===== src/rtl/compare_sort_ctrl_pkg.sv =====
// Shared constants for the compare/sort controller: state encodings,
// comparator and swap-counter widths, and the saturating counter helper.
package compare_sort_ctrl_pkg;

   localparam int CMP_W  = 4;
   localparam int SWAP_W = 6;

   localparam logic [1:0] ST_IDLE = 2'd0;
   localparam logic [1:0] ST_LOAD = 2'd1;
   localparam logic [1:0] ST_SORT = 2'd2;
   localparam logic [1:0] ST_OUT  = 2'd3;

   typedef logic [SWAP_W-1:0] swap_cnt_t;

   // Increment that sticks at all-ones instead of wrapping.
   function automatic swap_cnt_t sat_inc(input swap_cnt_t v);
      return (v == '1) ? v : v + SWAP_W'(1);
   endfunction

endpackage


===== src/rtl/compare_sort_ctrl_compare.sv =====
// The shared 4-bit magnitude comparator; exactly one of the three flags is high.
module compare
   import compare_sort_ctrl_pkg::*;
(
   input  logic [CMP_W-1:0] in1,
   input  logic [CMP_W-1:0] in2,
   output logic             less,
   output logic             equal,
   output logic             bigger
);

   // Pure combinational magnitude decode.
   always_comb begin
      less   = (in1 <  in2);
      equal  = (in1 == in2);
      bigger = (in1 >  in2);
   end

endmodule


===== src/rtl/compare_sort_ctrl.sv =====
// Loads N words, bubble-sorts them in place using one shared comparator
// (one comparison per cycle, fixed (N-1)*(N-1) cycles), then streams them out.
//
// state    | meaning
// ---------+------------------------------------------------------------
// ST_IDLE  | waiting for the first word of a batch, in_ready high
// ST_LOAD  | filling data_q[1..N-1], in_ready high
// ST_SORT  | one compare/swap of data_q[j], data_q[j+1] per cycle
// ST_OUT   | presenting data_q[rd_idx] on out_data until all N are taken
module compare_sort_ctrl
   import compare_sort_ctrl_pkg::*;
#(
   parameter int N = 4,
   parameter int W = CMP_W
) (
   input  logic              clk,
   input  logic              rst_n,
   input  logic              in_valid,
   input  logic [W-1:0]      in_data,
   output logic              in_ready,
   output logic              out_valid,
   output logic [W-1:0]      out_data,
   input  logic              out_ready,
   output logic              busy,
   output logic              done,
   output logic [SWAP_W-1:0] swaps
);

   localparam int            IW     = (N > 1) ? $clog2(N) : 1;
   localparam logic [IW-1:0] LAST   = IW'(N - 1);
   localparam logic [IW-1:0] LAST_J = IW'(N - 2);

   logic [1:0]        state_q, state_d;
   logic [W-1:0]      data_q [N];
   logic [W-1:0]      data_d [N];
   logic [IW-1:0]     wr_idx_q, wr_idx_d;
   logic [IW-1:0]     rd_idx_q, rd_idx_d;
   logic [IW-1:0]     j_q, j_d;
   logic [IW-1:0]     pass_q, pass_d;
   logic [IW-1:0]     j_nxt;
   swap_cnt_t         swaps_q, swaps_d;
   logic              out_valid_q, out_valid_d;
   logic [W-1:0]      out_data_q, out_data_d;
   logic              done_q, done_d;
   logic              cmp_less, cmp_equal, cmp_bigger;

   assign j_nxt = j_q + IW'(1);

   compare u_compare (
      .in1    (data_q[j_q]),
      .in2    (data_q[j_nxt]),
      .less   (cmp_less),
      .equal  (cmp_equal),
      .bigger (cmp_bigger)
   );

   // Only a strictly-greater result swaps; less/equal keep order, which keeps the sort stable.
   logic unused_cmp;
   assign unused_cmp = cmp_less ^ cmp_equal;

   // Next-state logic for the sequencer, buffer and output register.
   always_comb begin
      state_d     = state_q;
      data_d      = data_q;
      wr_idx_d    = wr_idx_q;
      rd_idx_d    = rd_idx_q;
      j_d         = j_q;
      pass_d      = pass_q;
      swaps_d     = swaps_q;
      out_valid_d = out_valid_q;
      out_data_d  = out_data_q;
      done_d      = 1'b0;
      case (state_q)
         ST_IDLE: begin
            if (in_valid) begin
               data_d[0] = in_data;
               wr_idx_d  = IW'(1);
               swaps_d   = '0;
               state_d   = ST_LOAD;
            end
         end
         ST_LOAD: begin
            if (in_valid) begin
               data_d[wr_idx_q] = in_data;
               if (wr_idx_q == LAST) begin
                  state_d = ST_SORT;
                  j_d     = '0;
                  pass_d  = '0;
               end else begin
                  wr_idx_d = wr_idx_q + IW'(1);
               end
            end
         end
         ST_SORT: begin
            if (cmp_bigger) begin
               data_d[j_q]   = data_q[j_nxt];
               data_d[j_nxt] = data_q[j_q];
               swaps_d       = sat_inc(swaps_q);
            end
            if (j_q == LAST_J) begin
               j_d = '0;
               if (pass_q == LAST_J) begin
                  // data_d[0] already reflects a swap made on this same edge.
                  state_d     = ST_OUT;
                  out_valid_d = 1'b1;
                  out_data_d  = data_d[0];
                  rd_idx_d    = '0;
               end else begin
                  pass_d = pass_q + IW'(1);
               end
            end else begin
               j_d = j_nxt;
            end
         end
         ST_OUT: begin
            if (out_ready) begin
               if (rd_idx_q == LAST) begin
                  out_valid_d = 1'b0;
                  done_d      = 1'b1;
                  state_d     = ST_IDLE;
               end else begin
                  rd_idx_d   = rd_idx_q + IW'(1);
                  out_data_d = data_q[rd_idx_q + IW'(1)];
               end
            end
         end
         default: state_d = ST_IDLE;
      endcase
   end

   // State and datapath registers; reset discards any partial batch.
   always_ff @(posedge clk or negedge rst_n) begin
      if (!rst_n) begin
         state_q     <= ST_IDLE;
         data_q      <= '{default: '0};
         wr_idx_q    <= '0;
         rd_idx_q    <= '0;
         j_q         <= '0;
         pass_q      <= '0;
         swaps_q     <= '0;
         out_valid_q <= 1'b0;
         out_data_q  <= '0;
         done_q      <= 1'b0;
      end else begin
         state_q     <= state_d;
         data_q      <= data_d;
         wr_idx_q    <= wr_idx_d;
         rd_idx_q    <= rd_idx_d;
         j_q         <= j_d;
         pass_q      <= pass_d;
         swaps_q     <= swaps_d;
         out_valid_q <= out_valid_d;
         out_data_q  <= out_data_d;
         done_q      <= done_d;
      end
   end

   assign in_ready  = (state_q == ST_IDLE) || (state_q == ST_LOAD);
   assign busy      = (state_q != ST_IDLE);
   assign out_valid = out_valid_q;
   assign out_data  = out_data_q;
   assign done      = done_q;
   assign swaps     = swaps_q;

endmodule

===== config.mk =====
export PLATFORM = asap7
export DESIGN_NAME = compare_sort_ctrl
export DESIGN_NICKNAME = d
export VERILOG_FILES = /design/src/rtl/compare_sort_ctrl_pkg.sv /design/src/rtl/compare_sort_ctrl_compare.sv /design/src/rtl/compare_sort_ctrl.sv
export SDC_FILE = /design/constraint.sdc
export NUM_CORES = 1
export LEC_CHECK = 0
export BUFFER_PORTS_ARGS = -buffer_cell BUFx2_ASAP7_75t_R
export CAP_MARGIN = 40
export CORE_ASPECT_RATIO = 1.4
export CORE_MARGIN = 1.5
export CORE_UTILIZATION = 40
export CORNER = WC
export CTS_CLUSTER_SIZE = 40
export DETAILED_ROUTE_END_ITERATION = 6
export GPL_ROUTABILITY_DRIVEN = 0
export GPL_TIMING_DRIVEN = 0
export HOLD_SLACK_MARGIN = 3.0
export RECOVER_POWER = 50
export REMOVE_ABC_BUFFERS = 1
export SYNTH_ARGS = -nofsm -noshare
export SYNTH_HDL_FRONTEND = slang
export SYNTH_SLANG_ARGS = --single-unit

===== constraint.sdc =====
# times in ps, capacitances in fF
create_clock -name clk -period 560 [get_ports clk]
set_input_delay 112 -clock clk [delete_from_list [all_inputs] [get_ports clk]]
set_output_delay 112 -clock clk [all_outputs]
set_load 1 [all_outputs]

==> results of run 1 <==
cell families after synthesis:
logic type,Yosys count,synth area share [%]
flops,38,31.9
xor+xnor,2,0.711
simple gates,132,27.0
compound gates,118,30.3
fa+ha+maj,1,0.291
other cells,1,0.0970
buf+inv,66,9.66
what timing repair did:
item | 4_1_cts | 5_1_grt
endpoints found under the setup margin | 30 | 26
pin swaps | 22 | 5
resized for setup | 15 | 2
gates cloned | 1 | 0
setup buffers | 16 | 3
state kept, by name, indices dropped and copies added, names as in the netlist:
register,cells
rd_idx_q,2
wr_idx_q,2
state_q,2
out_valid,1
pass_q,2
j_q,2
swaps,6
data_q,16
done,1
out_data,4
worst max path at each step:
stage / startpoint / slack (ps) / depth (start not counted) / to
after floorplan: j_q[0] / -255 / 7 / data_q[0]
after global placement: j_q[0] / -391 / 7 / data_q[7]
after detailed placement: j_q[0] / -167 / 13 / data_q[1]
after CTS: j_q[0] / -34 / 13 / data_q[3]
after global routing: j_q[0] / -49 / 13 / swaps[0]
final: j_q[0] / -36 / 13 / swaps[0]
Yosys cell counts (4+ instances only):
cell / n
AOI21x1: 5
AND3x1: 28
BUFx3: 4
AO32x1: 13
AND2x2: 11
AO21x1: 22
AO221x1: 11
OA211x2: 19
BUFx2: 16
OR3x1: 18
OA22x2: 5
OR4x1: 11
NAND2x1: 17
AND4x1: 11
OA21x2: 13
DFFASRHQNx1: 38
INVx1: 38
AO21x2: 11
AO22x1: 4
OAI22x1: 6
OR2x2: 6
OAI21x1: 5
NOR2x1: 25
routing by layer:
| metal | vias up | global-route usage [%] | wire [um] |
|---|---|---|---|
| M2 | 2149 | 13.9 | 378 |
| M6 | 0 | 0 | 0 |
| M3 | 259 | 16.7 | 623 |
| M7 | - | 0 | 0 |
| M5 | 0 | 2.33 | 45 |
| M1 | 1410 | - | - |
| M4 | 40 | 1.69 | 88 |
final cells by class:
| cell class | instances | area, um^2 |
|---|---|---|
| fillers | 618 | 58.1 |
| multi-input cells | 254 | 26.6 |
| flip-flops and latches | 38 | 14.4 |
| repair buffers | 49 | 4.72 |
| well taps | 92 | 2.68 |
| inverters | 40 | 1.81 |
| tie cells | 38 | 1.66 |
| clock buffers | 6 | 0.685 |
| clock inverters | 1 | 0.0729 |
stage by stage:
step	instances	setup WS, ps
floorplan	369	-255
global placement	482	-391
detailed placement	491	-167
CTS	515	-33.6
global route	518	-49.1
finish	518	-36.5
power by group:
part	switching (mW)	internal (mW)	leakage, nW
sequential	0.0413	0.0960	84.0
clock	0.0211	0.0179	12.6
combinational	0.218	0.210	436
total	0.281	0.324	533
==> impl_metrics.py, run 1 <==
metrics = {
    "status": {
        "status": "complete, but fails checks",
        "failed_checks": "setup timing",
    },
    "timing": {
        "timing_hold_violations_final": 0,
        "hold_slack_ps": 56.3,
        "fin_skew_ps": 5.49,
        "slew_headroom_pct": 15.5,
        "fin_crit_ps": 596,
        "rsz0062_at_grt": "true",
        "fmax_mhz": 1680,
        "worst_pin_slew_ps": 270,
        "setup_violations": 26,
        "finalSetupTns_ps": -769,
        "finalWorstSetupSlack_ps": -36.5,
        "drv_slew": 0,
        "period_share_pct": 107,
    },
    "worst_setup_path": {
        "regToRegSetupSlack_ps": -36,
        "cp_slowest_cell": "DFFASRHQNx1",
        "required_ps": 614,
        "cp-end-kind": "register",
        "reg2reg_from": "j_q[0]",
        "cp-start-kind": "register",
        "cp_cell_sequence": "BUFx6f -> BUFx12f -> BUFx12f -> BUFx12f -> OR2x2 -> OA211x2 -> AO21x1 -> AND3x2 -> AOI221x1 -> BUFx3 -> BUFx6f -> AO21x1 -> AO21x1",
        "r2r_end": "swaps[0]",
        "cp_num_buf_inv": 6,
        "cp_max_fo": 8,
        "critPathMaxStageDelay_ps": 105,
        "path_delay_family": "compound AO/OA/AOI/OAI gates",
        "path_class": "reg -> reg",
        "cp.arrival_ps": 650,
        "r2r_cells": 13,
    },
    "floorplan": {
        "die_y_um": 15.6,
        "core_area_um2": 111,
        "dieArea_um2": 186,
        "start_util_pct": 40.8,
        "die_w_um": 12.0,
        "ios": 22,
        "rows": 46,
    },
    "global_routing": {
        "gr-usage-all-layers_pct": 7.25,
        "overflow": 0,
        "grt_pass1_vias": 3397,
        "grt_max_degree": 39,
        "grt_pass1_wl_mm": 1.75,
    },
    "logic_synthesis": {
        "syn_area_um2": 45.1,
        "yosysSeqAreaShare_pct": 31.9,
        "async_flop_share_pct": 100,
        "yosys_warnings": 1,
        "synth.distinct_cells": 38,
        "avgSynthCellArea_um2": 0.126,
        "netlist.area_leader.share_pct": 31.9,
        "netlist_top_cells_area": "DFFASRHQNx1 (32%), AND3x1 (5.4%), OA211x2 (4.9%), NOR2x1 (4.8%), AO21x1 (4.3%)",
        "ys_seq_elements": 38,
        "synthCells": 358,
        "ys.flop_type": "DFFASRHQNx1",
        "yosysTopAreaCell": "DFFASRHQNx1",
    },
    "power": {
        "leakagePower_nw": 533,
        "ir_drop_mv": 3.04,
        "power_mw": 0.606,
        "power.density_nw_per_um2": 11500,
    },
    "layout": {
        "layout_common_cells": "DFFASRHQNx1 (38), TIEHIx1 (38), INVx1 (37)",
        "num-nets-final": 434,
        "post-route-cell-area_um2": 52.6,
        "drive_gt1_share_pct": 32.2,
        "area_growth_syn_to_layout_pct": 16.6,
        "diodes": 0,
        "finish.utilization_pct": 47.5,
    },
    "cts": {
        "cts_tree": "built",
        "clockBufferDepth": 2,
        "cts_buffers": 5,
        "holdBufCountCts": 0,
        "worst_skew_pair.late_latency_ps": 82,
        "htree_levels": 2,
        "root_buffer": "BUFx4",
        "clk_pin_slew_ps": 36,
        "clkSinkCount": 38,
    },
    "drt": {
        "drtIter0Drc": 129,
        "remaining_drc_errors": 0,
        "num_vias": 3858,
        "vias_per_cell": 7.45,
        "routed_wirelength_mm": 1.13,
        "antenna_left": 0,
        "drt-pass1-iter-count": 4,
        "wire_per_inst_um": 2.19,
    },
    "place": {
        "place_area_um2": 49.5,
        "port_buffers": 21,
        "hpwl_um": 810,
    },
    "min_path": {
        "min_to": "done",
        "hp-class": "in -> reg",
        "hold_depth": 2,
        "min_from": "out_ready",
    },
    "flow_run": {
        "drv_cap": 0,
    },
}
(Power assumes the default switching activity.)
==> run 2: changes to the inputs <==
==> constraint.sdc (replaced) <==
# times in ps, capacitances in fF
create_clock -name clk -period 680 [get_ports clk]
set_input_delay 136 -clock clk [delete_from_list [all_inputs] [get_ports clk]]
set_output_delay 136 -clock clk [all_outputs]
set_load 1 [all_outputs]
==> run 2 against run 1 <==
The run now ends clean. Routed wire length shrank 4.8%. Combinational power decreased by 26%. Via count down 3.6%.
==> impl_metrics.py, run 2 (synthesis results as in run 1) <==
metrics = {
    "status": {
        "status": "finished clean",
    },
    "global_routing": {
        "grt_max_degree": 39,
        "grt_pass1_vias": 3253,
        "gr-usage-all-layers_pct": 6.85,
        "grt_pass1_wl_mm": 1.67,
        "overflow": 0,
    },
    "timing": {
        "timing_hold_violations_final": 0,
        "fmax_mhz": 1510,
        "finalWorstSetupSlack_ps": 19.2,
        "setup_violations": 0,
        "drv_slew": 0,
        "fin_crit_ps": 661,
        "rsz0062_at_grt": "false",
        "fin_skew_ps": 5.62,
        "slew_headroom_pct": 14.6,
        "worst_pin_slew_ps": 273,
        "period_share_pct": 97.2,
    },
    "min_path": {
        "hp-class": "in -> reg",
        "min_from": "out_ready",
    },
    "worst_setup_path": {
        "cp_slowest_cell": "DFFASRHQNx1",
        "path_class": "reg -> reg",
        "crit_end": "data_q[1]",
        "worst-path-stages": 13,
        "regToRegSetupSlack_ps": 19,
        "reg2reg_from": "j_q[0]",
        "r2r_end": "data_q[1]",
        "cp.arrival_ps": 715,
        "cp_num_buf_inv": 6,
        "cp_common_cell": "BUFx6f",
        "path_delay_family": "buffers and inverters",
        "required_ps": 734,
        "startpoint": "j_q[0]",
        "critPathMaxStageDelay_ps": 105,
        "cp_cell_sequence": "BUFx6f -> BUFx6f -> BUFx6f -> BUFx6f -> NAND2x2 -> OR3x1 -> AND4x2 -> AND4x1 -> AOI221x1 -> BUFx3 -> BUFx3 -> OAI21x1 -> AO21x2",
        "r2r_cells": 13,
        "cp_max_fo": 11,
        "cp-end-kind": "register",
        "cp-start-kind": "register",
    },
    "cts": {
        "cts_tree": "built",
        "holdBufCountCts": 0,
        "root_buffer": "BUFx4",
        "clockBufferDepth": 2,
        "cts_buffers": 5,
        "clkSinkCount": 38,
        "htree_levels": 2,
        "clk_pin_slew_ps": 35,
        "worst_skew_pair.late_latency_ps": 81,
    },
    "drt": {
        "drtIter0Drc": 129,
        "vias_per_cell": 7.36,
        "wire_per_inst_um": 2.14,
        "antenna_left": 0,
        "wl_m4_um": 73,
        "wl_m2_um": 368,
        "drt-pass1-iter-count": 4,
        "dr_wl_m3_um": 617,
        "remaining_drc_errors": 0,
        "num_vias": 3718,
        "routed_wirelength_mm": 1.08,
    },
    "layout": {
        "diodes": 0,
        "area_growth_syn_to_layout_pct": 12.7,
        "largest_register_ff_count": 16,
        "top_register": "data_q",
        "layout_common_cells": "DFFASRHQNx1 (38), TIEHIx1 (38), INVx1 (37)",
        "post-route-cell-area_um2": 50.8,
        "num-nets-final": 421,
        "drive_gt1_share_pct": 29.1,
        "stdcell_count": 505,
    },
    "place": {
        "dp_slack_ps": -47.2,
        "place_area_um2": 49.5,
        "port_buffers": 21,
        "dp.cells": 491,
        "hpwl_um": 810,
    },
    "power": {
        "leakagePower_nw": 501,
        "power_mw": 0.463,
        "power.density_nw_per_um2": 9110,
        "ir_drop_mv": 2.57,
    },
    "floorplan": {
        "rows": 46,
        "start_util_pct": 40.8,
        "dieArea_um2": 186,
        "core_area_um2": 111,
        "die_w_um": 12.0,
        "ios": 22,
        "die_y_um": 15.6,
    },
    "flow_run": {
        "drv_cap": 0,
    },
}
## run 2: final cells by class
cell class / count / area [um^2]
Sequential cell: 38 / 14.4
Tie cell: 38 / 1.66
Fill cell: 623 / 59.8
Tap cell: 92 / 2.68
Multi-Input combinational cell: 253 / 26.3
Inverter: 40 / 1.81
Timing Repair Buffer: 37 / 3.21
Clock buffer: 6 / 0.685
Clock inverter: 1 / 0.0729
## run 2: metrics by stage
| step | TNS (ps) | hold WS, ps | util (%) |
|---|---|---|---|
| floorplan | -2804 | 85.8 | - |
| global placement | -6129 | 89.1 | 43.7 |
| detailed placement | -510 | 91.6 | 44.7 |
| CTS | 0 | 78.5 | 45.7 |
| global route | 0 | 74.0 | 45.9 |
| finish | 0 | 81.5 | 45.9 |
## run 2: per-layer routing
layer,vias up,track usage (%),share of wire [%]
M6,0,0,0
M3,200,16.5,57
M4,22,1.57,6.8
M7,-,0,0
M2,2116,13.1,34
M5,0,1.42,1.9
M1,1380,-,-
## run 2: power by group
group	internal, mW	switching [mW]
clock	0.0148	0.0173
sequential	0.0791	0.0355
combinational	0.149	0.167
total	0.242	0.220
## run 2: worst register-to-register path, delay by kind of cell (launching register included)
| family | cells | stage delay, ps |
|---|---|---|
| AO/OA/AOI/OAI | 3 | 113 |
| buffers and inverters | 6 | 242 |
| flip-flops | 1 | 105 |
| AND/OR/NAND/NOR | 4 | 173 |
## run 2: worst min-delay path by stage
stage               end  slack [ps]  depth (start not counted)
2_1_floorplan  swaps[5]          86                          1
3_3_place_gp   swaps[5]          89                          1
5_1_grt            done          74                          2
6_report           done          81                          2
3_5_place_dp   swaps[5]          92                          1
4_1_cts            done          78                          2
## run 2: what timing repair did
| item | CTS | global route |
|---|---|---|
| setup buffers | 3 | 4 |
| hold endpoints to repair | 0 | 0 |
| cloned | 0 | 0 |
| setup endpoints to repair | 23 | 4 |
| resized for setup | 1 | 0 |
| pin swaps | 1 | 0 |
==> run 3: changes to the inputs <==
--- a/config.mk
+++ b/config.mk
@@ -5,6 +5,7 @@
 export SDC_FILE = /design/constraint.sdc
 export NUM_CORES = 1
 export LEC_CHECK = 0
+export ABC_AREA = 1
 export BUFFER_PORTS_ARGS = -buffer_cell BUFx2_ASAP7_75t_R
 export CAP_MARGIN = 40
 export CORE_ASPECT_RATIO = 1.4
==> run 3 against run 2 <==
Register-to-register slack improved by 16 ps. Synthesized cell count grew 6.4%. Area after synthesis up 8.3%. Die area rose by 6.4%. Worst setup slack better by 16 ps. Cell count is 8.7% higher. First-iteration DRC count down 63%. Core utilization up 1.1 points.
==> impl_metrics.py, run 3 <==
metrics = {
    "logic_synthesis": {
        "synth_comb_area_leader": "compound AO/OA/AOI/OAI gates",
        "yosysTopAreaCell": "DFFASRHQNx1",
        "avgSynthCellArea_um2": 0.128,
        "ys_seq_elements": 38,
        "netlist.area_leader.share_pct": 29.5,
        "yosysSeqAreaShare_pct": 29.5,
        "syn_area_um2": 48.9,
        "ys.flop_type": "DFFASRHQNx1",
        "yosys.cell_count.top_type": "INVx1",
        "synthCells": 381,
        "synth.top_cells.by_count": "INVx1 (49), NAND2x1 (40), OAI21x1 (40)",
        "synth_compound_area_share_pct": 30.5,
        "synthAdderAreaFrac_pct": 0,
        "synth.distinct_cells": 35,
        "yosys_warnings": 1,
        "netlist_top_cells_area": "DFFASRHQNx1 (29%), OAI21x1 (9.5%), NAND2x1 (7.2%), NOR2x1 (7.0%), AO21x1 (6.6%)",
        "async_flop_share_pct": 100,
        "synthSimpleGateAreaFrac_pct": 29.3,
        "synth_xor_area_share_pct": 0.657,
    },
    "cts": {
        "ctsResizeCount": 0,
        "worst_skew_pair.late_latency_ps": 82,
        "cts_buffers": 5,
        "clk_pin_slew_ps": 37,
        "clockBufferDepth": 2,
        "clkSinkCount": 38,
        "htree_levels": 2,
        "cts_tree": "built",
        "root_buffer": "BUFx4",
    },
    "power": {
        "power.density_nw_per_um2": 9080,
        "leakagePower_nw": 532,
        "power_mw": 0.503,
        "ir_drop_mv": 2.48,
    },
    "floorplan": {
        "start_util_pct": 41.5,
        "rows": 47,
        "core_area_um2": 118,
        "dieArea_um2": 198,
        "ios": 22,
        "die_y_um": 16.1,
        "die_w_um": 12.3,
    },
    "worst_setup_path": {
        "cp.arrival_ps": 702,
        "required_ps": 737,
        "path_delay_family": "simple AND/OR/NAND/NOR gates",
        "cp_max_fo": 14,
        "cp-start-kind": "register",
        "path_class": "reg -> reg",
        "worst-path-stages": 14,
        "cp-end-kind": "register",
        "cp_slowest_cell": "DFFASRHQNx1",
        "r2r_cells": 14,
        "critPathMaxStageDelay_ps": 107,
        "cp_cell_sequence": "BUFx6f -> BUFx6f -> BUFx6f -> INVx4 -> NOR3x1 -> NOR2x1 -> NAND2x2 -> NAND2x1 -> NAND2x1 -> OAI21x1 -> NAND2x2 -> AOI21x1 -> AO21x1 -> AND2x2",
        "cp_common_cell": "BUFx6f",
        "cp_num_buf_inv": 4,
    },
    "layout": {
        "top_register": "data_q",
        "diodes": 0,
        "num-nets-final": 462,
        "area_growth_syn_to_layout_pct": 13.5,
        "fill_cells": 665,
        "drive_gt1_share_pct": 21.3,
        "layout_common_cells": "INVx1 (50), NAND2x1 (40), NOR2x1 (40), OAI21x1 (40)",
        "post-route-cell-area_um2": 55.4,
        "final_common_cell": "INVx1",
        "largest_register_ff_count": 16,
    },
    "drt": {
        "remaining_drc_errors": 0,
        "num_vias": 3601,
        "drtIter0Drc": 48,
        "drt-pass1-iter-count": 4,
        "wire_per_inst_um": 2.02,
        "antenna_left": 0,
        "vias_per_cell": 6.56,
        "routed_wirelength_mm": 1.11,
    },
    "global_routing": {
        "grt_pass1_wl_mm": 1.71,
        "overflow": 0,
        "gr-usage-all-layers_pct": 6.78,
        "grt_pass1_vias": 3304,
        "grt_max_degree": 39,
    },
    "timing": {
        "period_share_pct": 94.8,
        "fmax_mhz": 1550,
        "drv_slew": 0,
        "slew_headroom_pct": 12.5,
        "fin_skew_ps": 6.00,
        "fin_crit_ps": 645,
        "worst_pin_slew_ps": 280,
        "hold_slack_ps": 75.0,
        "setup_violations": 0,
        "rsz0062_at_grt": "false",
        "finalSetupTns_ps": 0,
        "timing_hold_violations_final": 0,
    },
    "place": {
        "hpwl_um": 868,
        "port_buffers": 21,
        "place_area_um2": 53.3,
    },
    "status": {
        "status": "finished clean",
    },
    "min_path": {
        "hp-class": "in -> reg",
        "hold_depth": 2,
    },
    "flow_run": {
        "drv_cap": 0,
    },
}
run 3: cell types whose count changed after synthesis, sizes merged, moves of 12 or more:
cell and delta:
AND3 -21, AOI21 +15, AOI22 +12, BUF -12
INV +16, NAND2 +28, NOR2 +21, OA211 -18
OAI21 +35, OR3 -13
run 3: cells by family (layout without fill, tap and decap cells):
kind of cell	after synthesis	after routing
DFF	38	38
and+or+nand+nor	139	139
xor gates and xnor gates	2	2
AOI/OAI and AO/OA	131	131
buffers and inverters	70	107
other	1	38
run 3: worst paths after layout:
check,startpoint,end,slack (ps)
max,j_q[0],swaps[4],35
min,out_ready,done,75
max reg2reg,j_q[0],swaps[4],35
min reg2reg,swaps[1],swaps[1],92
max in group asynchronous,rst_n,out_data[0],512
min in group asynchronous,rst_n,data_q[11],103
run 3: worst reg2reg max path: cells and delay by family, from the launching register on:
kind / cells / stage delay (ps)
AO/OA/AOI/OAI: 3 / 156
buffers and inverters: 4 / 149
flip-flops: 1 / 107
AND/OR/NAND/NOR: 7 / 210
run 3: final cells by class:
cell class	instances	area [um^2]	share of cell area [%]
Multi-Input combinational cell	272	29.5	53.1
Sequential cell	38	14.4	26.0
Timing Repair Buffer	43	3.75	6.76
Tap cell	94	2.74	4.94
Inverter	56	2.60	4.68
Tie cell	38	1.66	3.00
Clock buffer	6	0.685	1.24
Clock inverter	2	0.146	0.263
run 3: power by group:
group          internal (mW)  total, mW  switching [mW]
clock network         0.0152     0.0332          0.0180
logic                  0.139      0.376           0.236
registers             0.0740     0.0944          0.0203
total                  0.228      0.503           0.275
run 3: per-layer routing:
metal / GRT usage (%) / vias to the layer above / wire, um
M1: - / 1377 / -
M2: 13.4 / 2023 / 373
M3: 15.1 / 166 / 616
M4: 1.36 / 35 / 64
M5: 2.61 / 0 / 53
M6: 0 / 0 / 0
M7: 0 / - / 0
run 3: metrics by stage:
stage	setup slack (ps)	instances	utilization (%)
2_1_floorplan	-68.6	404	-
3_3_place_gp	-167	519	44.5
3_5_place_dp	-87.0	525	45.2
4_1_cts	1.33	536	46.2
5_1_grt	7.85	549	47.0
6_report	35.3	549	47.0
run 3: repair_timing:
action	4_1_cts	5_1_grt
hold buffers	0	0
pin swaps	2	1
endpoints found under the setup margin	16	13
setup buffers	3	13
